`src/rtl/axis_arb_pkg.sv`:
```
// Shared state encodings, default widths and the round-robin pick used by the
// two-port packet arbiter.
package axis_arb_pkg;

  localparam int C_AXIS_TDATA_WIDTH_DEF = 32;
  localparam int ADDR_WIDTH_DEF         = 12;

  typedef enum logic [1:0] {
    IDLE  = 2'd0,
    XFER  = 2'd1,
    DRAIN = 2'd2
  } arb_state_t;

  // Returns the port index to grant; the port that did not win last time has
  // priority when both are requesting.
  function automatic logic rr_pick(input logic req0, input logic req1,
                                   input logic last_grant);
    logic pick;
    if (req0 && req1) begin
      pick = ~last_grant;
    end else if (req1) begin
      pick = 1'b1;
    end else begin
      pick = 1'b0;
    end
    return pick;
  endfunction

endpackage

```
`src/rtl/axis_out_reg.sv`:
```
// Single-stage AXI-Stream output register: holds a beat until the sink takes it
// and accepts a new beat in the same cycle the current one drains.
module axis_out_reg #(
  parameter int DATA_W = 32
) (
  input  logic                clk,
  input  logic                rst_n,
  input  logic                ld_en,
  input  logic [DATA_W-1:0]   ld_data,
  input  logic [DATA_W/8-1:0] ld_strb,
  input  logic                ld_last,
  input  logic                rdy,
  output logic [DATA_W-1:0]   data,
  output logic [DATA_W/8-1:0] strb,
  output logic                last,
  output logic                valid,
  output logic                free
);

  assign free = ~valid | rdy;

  always_ff @(posedge clk or negedge rst_n) begin
    if (!rst_n) begin
      data  <= '0;
      strb  <= '0;
      last  <= 1'b0;
      valid <= 1'b0;
    end else if (ld_en) begin
      data  <= ld_data;
      strb  <= ld_strb;
      last  <= ld_last;
      valid <= 1'b1;
    end else if (rdy) begin
      valid <= 1'b0;
    end
  end

endmodule

```
`src/rtl/axis_pkt_arbiter.sv`:
```
// Two-input AXI-Stream arbiter with packet-granular round-robin, a registered
// output stage and truncation of packets longer than the downstream buffer.
module axis_pkt_arbiter
  import axis_arb_pkg::*;
#(
  parameter int C_AXIS_TDATA_WIDTH = C_AXIS_TDATA_WIDTH_DEF,
  parameter int ADDR_WIDTH         = ADDR_WIDTH_DEF
) (
  input  logic                            s00_axis_aclk,
  input  logic                            s00_axis_aresetn,

  input  logic [C_AXIS_TDATA_WIDTH-1:0]   s00_axis_tdata,
  input  logic [C_AXIS_TDATA_WIDTH/8-1:0] s00_axis_tstrb,
  input  logic                            s00_axis_tvalid,
  input  logic                            s00_axis_tlast,
  output logic                            s00_axis_tready,

  input  logic [C_AXIS_TDATA_WIDTH-1:0]   s01_axis_tdata,
  input  logic [C_AXIS_TDATA_WIDTH/8-1:0] s01_axis_tstrb,
  input  logic                            s01_axis_tvalid,
  input  logic                            s01_axis_tlast,
  output logic                            s01_axis_tready,

  output logic [C_AXIS_TDATA_WIDTH-1:0]   m00_axis_tdata,
  output logic [C_AXIS_TDATA_WIDTH/8-1:0] m00_axis_tstrb,
  output logic                            m00_axis_tvalid,
  output logic                            m00_axis_tlast,
  input  logic                            m00_axis_tready,

  output logic                            arb_grant,
  output logic                            arb_busy,
  output logic                            pkt_trunc
);

  localparam int STRB_W = C_AXIS_TDATA_WIDTH / 8;
  // MAX_BEATS-1 is the all-ones count value.
  localparam logic [ADDR_WIDTH-1:0] LAST_CNT = '1;

  arb_state_t              state;
  logic                    grant;
  logic                    last_grant;
  logic [ADDR_WIDTH-1:0]   beat_cnt;
  logic                    busy;
  logic                    trunc;

  logic                    out_free;
  logic                    sel_valid;
  logic                    sel_last;
  logic [C_AXIS_TDATA_WIDTH-1:0] sel_data;
  logic [STRB_W-1:0]       sel_strb;
  logic                    pass_ready;
  logic                    take;
  logic                    load;
  logic                    at_limit;
  logic                    fwd_last;

  always_comb begin
    sel_valid  = grant ? s01_axis_tvalid : s00_axis_tvalid;
    sel_last   = grant ? s01_axis_tlast  : s00_axis_tlast;
    sel_data   = grant ? s01_axis_tdata  : s00_axis_tdata;
    sel_strb   = grant ? s01_axis_tstrb  : s00_axis_tstrb;

    // XFER is throttled by the output register; DRAIN swallows freely.
    pass_ready = 1'b0;
    if (state == XFER) begin
      pass_ready = out_free;
    end else if (state == DRAIN) begin
      pass_ready = 1'b1;
    end

    s00_axis_tready = pass_ready & ~grant;
    s01_axis_tready = pass_ready &  grant;

    take     = sel_valid & pass_ready;
    load     = take & (state == XFER);
    at_limit = (beat_cnt == LAST_CNT);
    fwd_last = sel_last | at_limit;
  end

  always_ff @(posedge s00_axis_aclk or negedge s00_axis_aresetn) begin
    if (!s00_axis_aresetn) begin
      state      <= IDLE;
      grant      <= 1'b0;
      last_grant <= 1'b1;
      beat_cnt   <= '0;
      busy       <= 1'b0;
      trunc      <= 1'b0;
    end else begin
      trunc <= 1'b0;
      case (state)
        IDLE: begin
          if (s00_axis_tvalid || s01_axis_tvalid) begin
            grant <= rr_pick(s00_axis_tvalid, s01_axis_tvalid, last_grant);
            state <= XFER;
            busy  <= 1'b1;
          end
        end
        XFER: begin
          if (take) begin
            if (sel_last) begin
              last_grant <= grant;
              beat_cnt   <= '0;
              state      <= IDLE;
              busy       <= 1'b0;
            end else if (at_limit) begin
              beat_cnt <= '0;
              trunc    <= 1'b1;
              state    <= DRAIN;
            end else begin
              beat_cnt <= beat_cnt + 1'b1;
            end
          end
        end
        DRAIN: begin
          if (take && sel_last) begin
            last_grant <= grant;
            state      <= IDLE;
            busy       <= 1'b0;
          end
        end
        default: begin
          state <= IDLE;
          busy  <= 1'b0;
        end
      endcase
    end
  end

  assign arb_grant = grant;
  assign arb_busy  = busy;
  assign pkt_trunc = trunc;

  axis_out_reg #(
    .DATA_W (C_AXIS_TDATA_WIDTH)
  ) u_out_reg (
    .clk     (s00_axis_aclk),
    .rst_n   (s00_axis_aresetn),
    .ld_en   (load),
    .ld_data (sel_data),
    .ld_strb (sel_strb),
    .ld_last (fwd_last),
    .rdy     (m00_axis_tready),
    .data    (m00_axis_tdata),
    .strb    (m00_axis_tstrb),
    .last    (m00_axis_tlast),
    .valid   (m00_axis_tvalid),
    .free    (out_free)
  );

endmodule

```
`config.mk`:
```
export PLATFORM = asap7
export DESIGN_NAME = axis_pkt_arbiter
export DESIGN_NICKNAME = d
export VERILOG_FILES = /design/src/rtl/axis_arb_pkg.sv /design/src/rtl/axis_out_reg.sv /design/src/rtl/axis_pkt_arbiter.sv
export SDC_FILE = /design/constraint.sdc
export NUM_CORES = 1
export LEC_CHECK = 0
export ABC_AREA = 0
export ABC_CLOCK_PERIOD_IN_PS = 310
export BUFFER_PORTS_ARGS = -buffer_cell BUFx2_ASAP7_75t_R
export CAP_MARGIN = 25
export CORE_UTILIZATION = 47
export CORNER = TC
export CTS_CLUSTER_SIZE = 24
export DETAILED_ROUTE_END_ITERATION = 6
export PLACE_DENSITY = 0.84
export SYNTH_ARGS = -nofsm -noshare
export SYNTH_HDL_FRONTEND = slang
export SYNTH_SLANG_ARGS = --single-unit
```
`constraint.sdc`:
```
# times in ps, capacitances in fF
create_clock -name s00_axis_aclk -period 310 [get_ports s00_axis_aclk]
set_input_delay 46.5 -clock s00_axis_aclk [delete_from_list [all_inputs] [get_ports s00_axis_aclk]]
set_output_delay 46.5 -clock s00_axis_aclk [all_outputs]
set_load 10 [all_outputs]
```
Yosys cells after proc, flatten, opt, wreduce, memory -nomap -nowiden:

Index checks and enable logic that the tools add are counted.

* eq/ne operators: 8
* muxes and demuxes: 31
* bitwise gates (word level): 9
* reductions and logical operators: 11
* $add $sub $neg: 1

Operator list (number)
* 2-to-1 mux 32 bit: 1
* 2-to-1 mux 12 bit: 2
* 2-to-1 mux 1 bit: 19
* adder 12 x 1 -> 12 bit (second input constant): 1
* equality test 12 bit (second input constant): 1
* AND reduction 4 bit: 3
* 2-to-1 mux 2 bit: 5
* inequality test 2 bit (second input constant): 3
* one-hot mux 2 bit (3 select lines): 1
* bitwise AND 1 bit: 4
* 2-to-1 mux 4 bit: 1
* AND reduction 2 bit: 2
* nonzero test 2 bit: 2
* inequality test 3 bit (second input constant): 1
* NOT 1 bit: 3
* one-hot mux 1 bit (3 select lines): 1
* equality test 2 x 1 -> 1 bit (second input constant): 1
* equality test 2 bit (second input constant): 1
* logical AND 1 bit: 2
* zero test 2 bit: 1
* inequality test 2 x 1 -> 1 bit (second input constant): 1
* bitwise OR 1 bit: 2
* one-hot mux 1 bit (2 select lines): 1
* logical OR 1 bit: 1

* bits of input ports: 79
* logic and storage cells: 70
* register bits after elaboration: 56

Longest topological paths before layout:

Gate-level depths: netlist of run 1.

* depth in word-level cells: 7
* mapped depth: 7
* mapped depth without buffers: 5

Hierarchy:

A second synthesis of run 1 with hierarchy kept.

* cell total of the unflattened synthesis: 354
* area total of the unflattened synthesis: 46.525 um^2

Modules (own cells, without submodules)
* axis_out_reg: instances 1, cells each 163, area an instance 24.305 um^2, sequential area each 14.405 um^2
* axis_pkt_arbiter: instances 1, cells each 191, area an instance 22.220 um^2, sequential area each 6.823 um^2

Least setup slack after synthesis of run 1:

No wires, ideal clock.

* path kind: register to register
* from: register beat_cnt[1]
* to: register u_out_reg.last
* data arrival time: 303.6 ps
* path buffers: 1
* data required time: 284.2 ps
* slack: -19.4 ps
* period minus slack after synthesis: 329.4 ps
* setup time: 25.8 ps
* stages on the path, launching flop included: 7
* cells stage by stage: DFFASRHQNx1 -> OR4x1 -> OR5x1 -> BUFx3 -> OR5x2 -> AND3x1 -> AOI21x1

* longest elaborated chain between the ends: 2

RTL lines
* from (decl): RTL line axis_pkt_arbiter.sv:42 `logic [ADDR_WIDTH-1:0] beat_cnt;`
* from (signal assigned): RTL line axis_pkt_arbiter.sv:110 `beat_cnt <= beat_cnt + 1'b1;`
* equality test 12 bit: RTL line axis_pkt_arbiter.sv:76 `at_limit = (beat_cnt == LAST_CNT);`
* bitwise OR 1 bit: RTL line axis_pkt_arbiter.sv:77 `fwd_last = sel_last | at_limit;`
* to (signal assigned): RTL line axis_out_reg.sv:31 `last <= ld_last;`
* to (decl): RTL line axis_out_reg.sv:15 `output logic last,`

No other way between the ends.
A chain may end at the register's enable or synchronous reset.

Final worst setup path of run 1:

* from: register u_out_reg.valid
* to: output s01_axis_tready

* longest elaborated chain between the ends: 4

RTL lines
* from (decl): RTL line axis_out_reg.sv:16 `output logic valid,`
* from (signal assigned): RTL line axis_out_reg.sv:27 `valid <= 1'b0;`
* from (signal assigned): RTL line axis_out_reg.sv:32 `valid <= 1'b1;`
* from (signal assigned): RTL line axis_out_reg.sv:34 `valid <= 1'b0;`
* NOT 1 bit: RTL line axis_out_reg.sv:20 `assign free = ~valid | rdy;`
* bitwise OR 1 bit: RTL line axis_out_reg.sv:20
* 2-to-1 mux 1 bit: RTL line axis_pkt_arbiter.sv:65 `if (state == XFER) begin`
* bitwise AND 1 bit: RTL line axis_pkt_arbiter.sv:72 `s01_axis_tready = pass_ready & grant;`
* to (decl): RTL line axis_pkt_arbiter.sv:22 `output logic s01_axis_tready,`

No other way between the ends.

==> run_results.csv, run 1 <==
group,metric,value,unit
status,status,"finished, final reports clean",
clock_network,cts_num_sinks,56,
clock_network,htree_levels,2,
critical_path,slowest_delay,71,ps
critical_path,required,264,ps
critical_path,ff2ff_path_depth,6,
synthesis,synthXorXnorAreaFrac,0,%
floorplan,die_y,12.0,um
detailed_routing,ant_nets,0,
final_layout,final_cell_area,61.4,sq um
critical_path,worstPathMaxFanout,3,
global_route,grt_pass1_wl,1.74,mm
final_layout,fillers,500,
sta,timing.hold.ws,7.52,ps
sta,max_slew_margin,66.0,%
synthesis,synth_fa_ha_area_share,0,%
final_layout,nets,620,
synthesis,syn-cell-area,46.9,sq um
floorplan,core-area,96.6,sq um
sta,finalSetupViolations,0,
floorplan,rows,36,
placed_design,postPlaceCellArea,60.0,sq um
synthesis,netlist_instances,359,
placed_design,dp_hpwl,827,um
final_layout,n_antenna_cell,0,
sta,period_share,97.8,%
synthesis,synthDistinctLibCells,22,
critical_path,arrival,257,ps
critical_path,cp_slowest_cell,"DFFASRHQNx1",
synthesis,synthSimpleGateAreaFrac,14.8,%
synthesis,synth_seq_cells,56,
synthesis,syn_area_per_cell,0.131,sq um
floorplan,fp.dieW,12.0,um
clock_network,clockRootBuffer,"BUFx2",
min_path,min-delay-start,"s01_axis_tvalid",
sta,hold_viol,0,
critical_path,critPathTopFamily,"simple AND/OR/NAND/NOR gates",
critical_path,critPathLaunchType,"flip-flop",
min_path,hold-path-endpoint,"arb_grant",
global_route,grt_max_degree,51,
floorplan,dieArea,144,sq um
synthesis,yosysSeqAreaShare,45.3,%
critical_path,r2r_slack,11,ps
global_route,track_usage,9.08,%
critical_path,path_cells,"NOR2x1 > OR3x1 > NAND2x1 > AND2x2 > BUFx6f",
critical_path,reg2reg_from,"beat_cnt[3]",
placed_design,globalplace.congestion,0.586,
global_route,grt_pass1_vias,3743,
synthesis,synth_comb_area_leader,"compound AO/OA/AOI/OAI gates",
clock_network,cts_buffers,5,
power_and_ir_drop,ir_drop,7320,uV
placed_design,port_buffers,121,
clock_network,clk_pin_slew,48,ps
detailed_routing,post_drt_wl_per_cell,1.72,um
clock_network,cts_tree,"done",
floorplan,initial_utilization,48.5,%
detailed_routing,num_vias,3861,
global_route,gr-total-overflow,0,
power_and_ir_drop,cellPowerDensity,23500,mW/mm^2
critical_path,rr_endpoint,"beat_cnt[10]",
critical_path,end_kind,"output pin",
sta,rsz0062_at_grt,"true",
sta,slew_viol_final,0,
sta,fmax,3300,MHz
floorplan,pin_count,122,
detailed_routing,drcViolationCount,0,
detailed_routing,drtIter0Drc,79,
min_path,whs_path_depth,2,
sta,finalCriticalPeriod,303,ps
detailed_routing,viasPerCell,6.30,
synthesis,synth-compound-area-share,28.2,%
sta,skew,7.53,ps
detailed_routing,drt-total-wl,1.06,mm
critical_path,cp_num_buf_inv,1,
final_layout,areaGrowthSynthToFinish,31.0,%
synthesis,ys_warn_count,1,
clock_network,clk_latency,60,ps
job,drv_cap,0,
critical_path,critPathKind,"flip-flop to output pin",
sta,setup_tns,0,ps
power_and_ir_drop,p_leak,0.0424,uW
final_layout,layout-drive-gt1-share,39.4,%
clock_network,cts_max_path_buffers,2,
detailed_routing,dr.pass1.iters,4,
sta,worst_pin_slew,109,ps
min_path,hp-class,"input pin to flip-flop",
## state kept, by name (all words and copies together), names as in the netlist, 2 cells and up
name and flops:
beat_cnt 12, state 2, u_out_reg.data 32, u_out_reg.strb 4
## where the power goes
group | switching, uW | leakage, uW | internal [uW]
logic | 606 | 0.0317 | 313
registers | 79.7 | 0.00999 | 345
clock network | 64.4 | 0.000716 | 33.3
total | 750 | 0.0424 | 692
## routing by layer
layer | share of wire [%] | up-vias | wire, um | global-route usage [%]
M4 | 10 | 85 | 110 | 2.17
M5 | 7.4 | 0 | 78 | 4.57
M7 | 0 | - | 0 | 0
M1 | - | 1464 | - | -
M3 | 51 | 305 | 534 | 18.9
M6 | 0 | 0 | 0 | 0
M2 | 32 | 2007 | 333 | 18.8
## cell usage after synthesis
cell type	number	area share, %
INVx1	84	7.8
OA21x2	9	2.0
OR5x2	1	0.28
OAI22x1	1	0.31
OAI21x1	9	2.2
DFFASRHQNx1	56	45
OA211x2	41	10
OR3x1	8	1.5
TIEHIx1	1	0.093
OR4x1	2	0.44
AND3x1	5	0.93
BUFx3	1	0.19
AO21x1	12	2.2
AOI21x1	43	11
OR2x2	4	0.75
AO32x1	2	0.50
NOR2x1	6	1.1
AND2x2	7	1.3
BUFx6f	1	0.31
NAND2x1	43	8.0
BUFx2	21	3.3
OR5x1	2	0.50
## cells by family (layout without fill, tap and decap cells)
family                 count (synthesis)  in the layout
AO/OA/AOI/OAI                        117            117
buffers and inverters                107            234
other                                  1             56
AND/OR/NAND/NOR                       78             78
flip-flops                            56             56
## placed cells by master, fill, tap and decap left out, types with 2 or more instances in the layout
master,n
TIEHIx1,56
BUFx4f,2
OR2x2,4
OAI21x1,9
AND2x2,7
INVx1,83
NOR2x1,6
OA211x2,41
OR4x1,2
DFFASRHQNx1,56
AOI21x1,43
BUFx6f,5
OR3x1,8
AO21x1,12
AO32x1,2
OA21x2,9
OR5x1,2
AND3x1,5
BUFx2,126
NAND2x1,43
BUFx3,16
## repair_timing
| action | 4_1_cts | 5_1_grt |
|---|---|---|
| setup endpoints to repair | 3 | 5 |
| pin swaps | 1 | 4 |
| setup buffers | 5 | 0 |
| endpoints found under the hold margin | 21 | 0 |
| hold buffers | 1 | 0 |
| gates cloned | 0 | 0 |
| gates resized for setup | 4 | 4 |
## metrics by stage
step | worst slack (ps) | total power (uW) | util (%) | std cells
final | 6.87 | 1440 | 63.5 | 613
after global routing | -4.97 | 1490 | 63.5 | 613
after CTS | 0.246 | 1440 | 63.4 | 613
after detailed placement | 21.4 | 1340 | 62.1 | 600
after global placement | 27.7 | 1320 | 62.1 | 600
after floorplan | -7.39 | 1170 | - | 414
## how the worst max path moves through the flow
stage,start,endpoint,cells after the start
2_1_floorplan,beat_cnt[0],u_out_reg.last,7
3_3_place_gp,beat_cnt[3],beat_cnt[10],6
3_5_place_dp,beat_cnt[3],beat_cnt[10],6
4_1_cts,u_out_reg.valid,s00_axis_tready,5
5_1_grt,u_out_reg.valid,s01_axis_tready,5
6_report,u_out_reg.valid,s01_axis_tready,5
## layout make-up
class / count / area [sq um] / area share [%]
tie: 56 / 2.45 / 3.99
multi-input combinational: 195 / 20.1 / 32.8
timing repair buffer: 143 / 11.1 / 18.1
tap: 72 / 2.10 / 3.42
clock buffer: 7 / 0.642 / 1.05
inverter: 84 / 3.69 / 6.01
sequential: 56 / 21.2 / 34.6
No activity file was read; power rests on OpenSTA's default activity.
==> inputs of run 2 (changes only) <==
--- a/config.mk
+++ b/config.mk
@@ -6,7 +6,7 @@
 export NUM_CORES = 1
 export LEC_CHECK = 0
 export ABC_AREA = 0
-export ABC_CLOCK_PERIOD_IN_PS = 310
+export ABC_CLOCK_PERIOD_IN_PS = 255
 export BUFFER_PORTS_ARGS = -buffer_cell BUFx2_ASAP7_75t_R
 export CAP_MARGIN = 25
 export CORE_UTILIZATION = 47
@@ -16,4 +16,6 @@
 export PLACE_DENSITY = 0.84
 export SYNTH_ARGS = -nofsm -noshare
 export SYNTH_HDL_FRONTEND = slang
+export SYNTH_HIERARCHICAL = 1
+export SYNTH_MINIMUM_KEEP_SIZE = 0
 export SYNTH_SLANG_ARGS = --single-unit
==> constraint.sdc (replaced) <==
# times in ps, capacitances in fF
create_clock -name s00_axis_aclk -period 255 [get_ports s00_axis_aclk]
set_input_delay 38.25 -clock s00_axis_aclk [delete_from_list [all_inputs] [get_ports s00_axis_aclk]]
set_output_delay 38.25 -clock s00_axis_aclk [all_outputs]
set_load 10 [all_outputs]
==> run 2 against run 1 <==
- the flow now finishes with violations (setup timing)
- count of clock-buffer cells in the layout down 2
- sequential share of layout area decreased by 3.4 points
- synthesized cell count down 1.4%
- wire length is 13% higher
- critical endpoint unchanged
==> run_results.csv, run 2 <==
group,metric,value,unit
status,status,"finished, violations left",
critical_path,critPathTopFamily,"flip-flops",
power_and_ir_drop,p_sw,954,uW
critical_path,worstPathMaxFanout,3,
detailed_routing,wl_m4,134,um
synthesis,ys_top_cells_by_count,"AND2x2 (77), AO21x1 (61), DFFASRHQNx1 (56)",
placed_design,postPlaceCellArea,61.5,sq um
critical_path,cp_slowest_cell,"DFFASRHQNx1",
synthesis,synth_top_area_share,45.6,%
sta,fin_ws,-36.3,ps
floorplan,rows,36,
critical_path,arrival,253,ps
global_route,grt_pass1_vias,3849,
synthesis,syn-cell-area,46.5,sq um
sta,finalSetupViolations,53,
synthesis,ys_warn_count,33,
final_layout,finalCoreUtilization,70.8,%
sta,timing.hold.ws,2.49,ps
clock_network,cts_tree,"done",
detailed_routing,drtIter0Drc,93,
status,violations,"setup timing",
clock_network,clockRootBuffer,"BUFx2",
critical_path,crit_start,"u_out_reg/valid",
min_path,hp-class,"input pin to async pin",
floorplan,initial_utilization,48.4,%
final_layout,n_antenna_cell,0,
synthesis,syn_area_per_cell,0.131,sq um
sta,fmax,3430,MHz
detailed_routing,drcViolationCount,0,
final_layout,largest_reg_flops,32,
power_and_ir_drop,switching_share,45.6,%
sta,max_slew_margin,78.0,%
power_and_ir_drop,seqPwrFrac,20.6,%
final_layout,nets,657,
floorplan,core-area,96.1,sq um
synthesis,ys.flop_type,"DFFASRHQNx1",
power_and_ir_drop,internal_power,1140,uW
critical_path,crit_path_frequent_cell,"BUFx6f",
placed_design,globalplace.congestion,0.559,
clock_network,cts_buffers,5,
placed_design,port_buffers,121,
global_route,grt_max_degree,38,
synthesis,yosys-top-cells-area,"DFFASRHQNx1 (46%), AND2x2 (14%), AO21x1 (11%)",
global_route,grt_pass1_wl,1.71,mm
synthesis,yosysTopAreaCell,"DFFASRHQNx1",
global_route,gr-total-overflow,0,
synthesis,yosysMostFrequentCell,"AND2x2",
synthesis,synth_seq_cells,56,
power_and_ir_drop,cellPowerDensity,30800,mW/mm^2
critical_path,end_kind,"output pin",
sta,setup_tns,-1264,ps
power_and_ir_drop,share_comb_of_total_power,73.9,%
sta,hold_viol,0,
power_and_ir_drop,p_clk_share,5.6,%
critical_path,cp.depth,5,
placed_design,dpl_worst_slack,-14.3,ps
clock_network,clk_latency,62,ps
synthesis,synthDistinctLibCells,29,
critical_path,ff2ff_path_depth,10,
critical_path,r2r_slack,-31,ps
critical_path,path_cells,"OR2x2 > AND3x4 > BUFx6f > OA21x2 > BUFx6f",
synthesis,netlist_instances,354,
global_route,track_usage,9.41,%
placed_design,dp_hpwl,825,um
critical_path,critPathLaunchType,"flip-flop",
detailed_routing,dr.pass1.iters,3,
detailed_routing,wl_m2,370,um
sta,worst_pin_slew,70.3,ps
final_layout,final_common_cell,"BUFx2",
detailed_routing,drt-total-wl,1.19,mm
final_layout,regMostFlops,"u_out_reg/data",
detailed_routing,viasPerCell,6.23,
final_layout,areaGrowthSynthToFinish,46.1,%
final_layout,final_cell_mix,"BUFx2 (129), AND2x2 (69), AO21x1 (60)",
critical_path,cp-endpoint,"s01_axis_tready",
sta,slew_viol_final,0,
floorplan,fp.dieW,11.9,um
synthesis,async_flop_share,100,%
sta,period_share,114,%
sta,rsz0062_at_grt,"true",
final_layout,fillers,449,
synthesis,yosysSeqAreaShare,45.6,%
clock_network,cts_max_path_buffers,2,
floorplan,dieArea,143,sq um
power_and_ir_drop,p_leak,0.0557,uW
critical_path,cp_num_buf_inv,2,
critical_path,required,217,ps
power_and_ir_drop,ir_drop,11500,uV
clock_network,clk_pin_slew,54,ps
clock_network,cts_num_sinks,56,
detailed_routing,ant_nets,0,
final_layout,final_cell_area,68.0,sq um
floorplan,die_y,11.9,um
job,drv_cap,0,
floorplan,pin_count,122,
critical_path,reg2reg_from,"u_out_reg/valid",
critical_path,critPathKind,"flip-flop to output pin",
sta,skew,6.55,ps
sta,finalCriticalPeriod,291,ps
detailed_routing,wl_m3,596,um
final_layout,layout-drive-gt1-share,56.3,%
critical_path,rr_endpoint,"beat_cnt[7]",
critical_path,slowest_delay,70,ps
final_layout,top_regs,"u_out_reg/data (32), beat_cnt (12), u_out_reg/strb (4)",
detailed_routing,post_drt_wl_per_cell,1.83,um
clock_network,htree_levels,2,
detailed_routing,num_vias,4054,
run 2: metrics by stage:
stage	power, uW	std cells
final	2090	651
after global routing	2150	651
after CTS	1980	638
after detailed placement	1720	609
after global placement	1710	609
after floorplan	1490	408
run 2: final cells by class:
type	count	area [sq um]	share of cell area (%)
clock buffer	5	0.365	0.536
clock inverter	3	0.277	0.408
inverter	52	2.43	3.58
multi-input combinational	224	21.9	32.2
sequential	56	21.2	31.2
tap	72	2.10	3.09
tie	56	2.45	3.60
timing repair buffer	183	17.2	25.4
run 2: power by group through the flow:
stage	registers [uW]	clock network, uW	logic (uW)
final	430	116	1550
after global routing	435	123	1590
after CTS	432	115	1430
after detailed placement	442	0	1280
after global placement	440	0	1260
after floorplan	446	0	1040
run 2: worst min path at each step:
stage / end / cells past startpoint / from
after detailed placement: u_out_reg/data[17] / 1 / s00_axis_aresetn
after global routing: u_out_reg/data[17] / 3 / s00_axis_aresetn
after CTS: u_out_reg/data[17] / 3 / s00_axis_aresetn
after global placement: u_out_reg/data[28] / 1 / s00_axis_aresetn
after floorplan: last_grant / 0 / s00_axis_aresetn
final: u_out_reg/data[17] / 3 / s00_axis_aresetn
run 2: kinds of logic (layout without fill, tap and decap cells):
group	after synthesis	count (layout)	share of synthesized area, %
AND/OR/NAND/NOR	107	107	20.7
flip-flops	56	56	45.6
other	2	56	0.188
buffers and inverters	73	243	9.24
AO/OA/AOI/OAI	116	117	24.3
run 2: worst register-to-register path, stage delays in order (launching register included):
cell and delay, ps:
DFFASRHQNx1 68, OR2x2 27, AND3x4 28, BUFx3 17, BUFx4f 17, NAND2x2 13
INVx5 16, BUFx6f 20, BUFx6f 16, AND4x1 31, OR2x2 20
run 2: metal layers:
layer  vias to the layer above  part of all wire, %  track usage (%)
M3                         304                   50             20.7
M6                           0                    0                0
M2                        2134                   31             19.7
M1                        1528                    -                -
M5                           0                  7.3             3.01
M4                          88                   11             2.50
M7                           -                    0                0
run 2: timing repair:
action	4_1_cts	5_1_grt
hold endpoints to repair	23	0
gates resized for setup	40	21
hold buffers	6	0
pin swaps	34	11
setup endpoints to repair	45	54
gates cloned	5	0
setup buffers	10	16
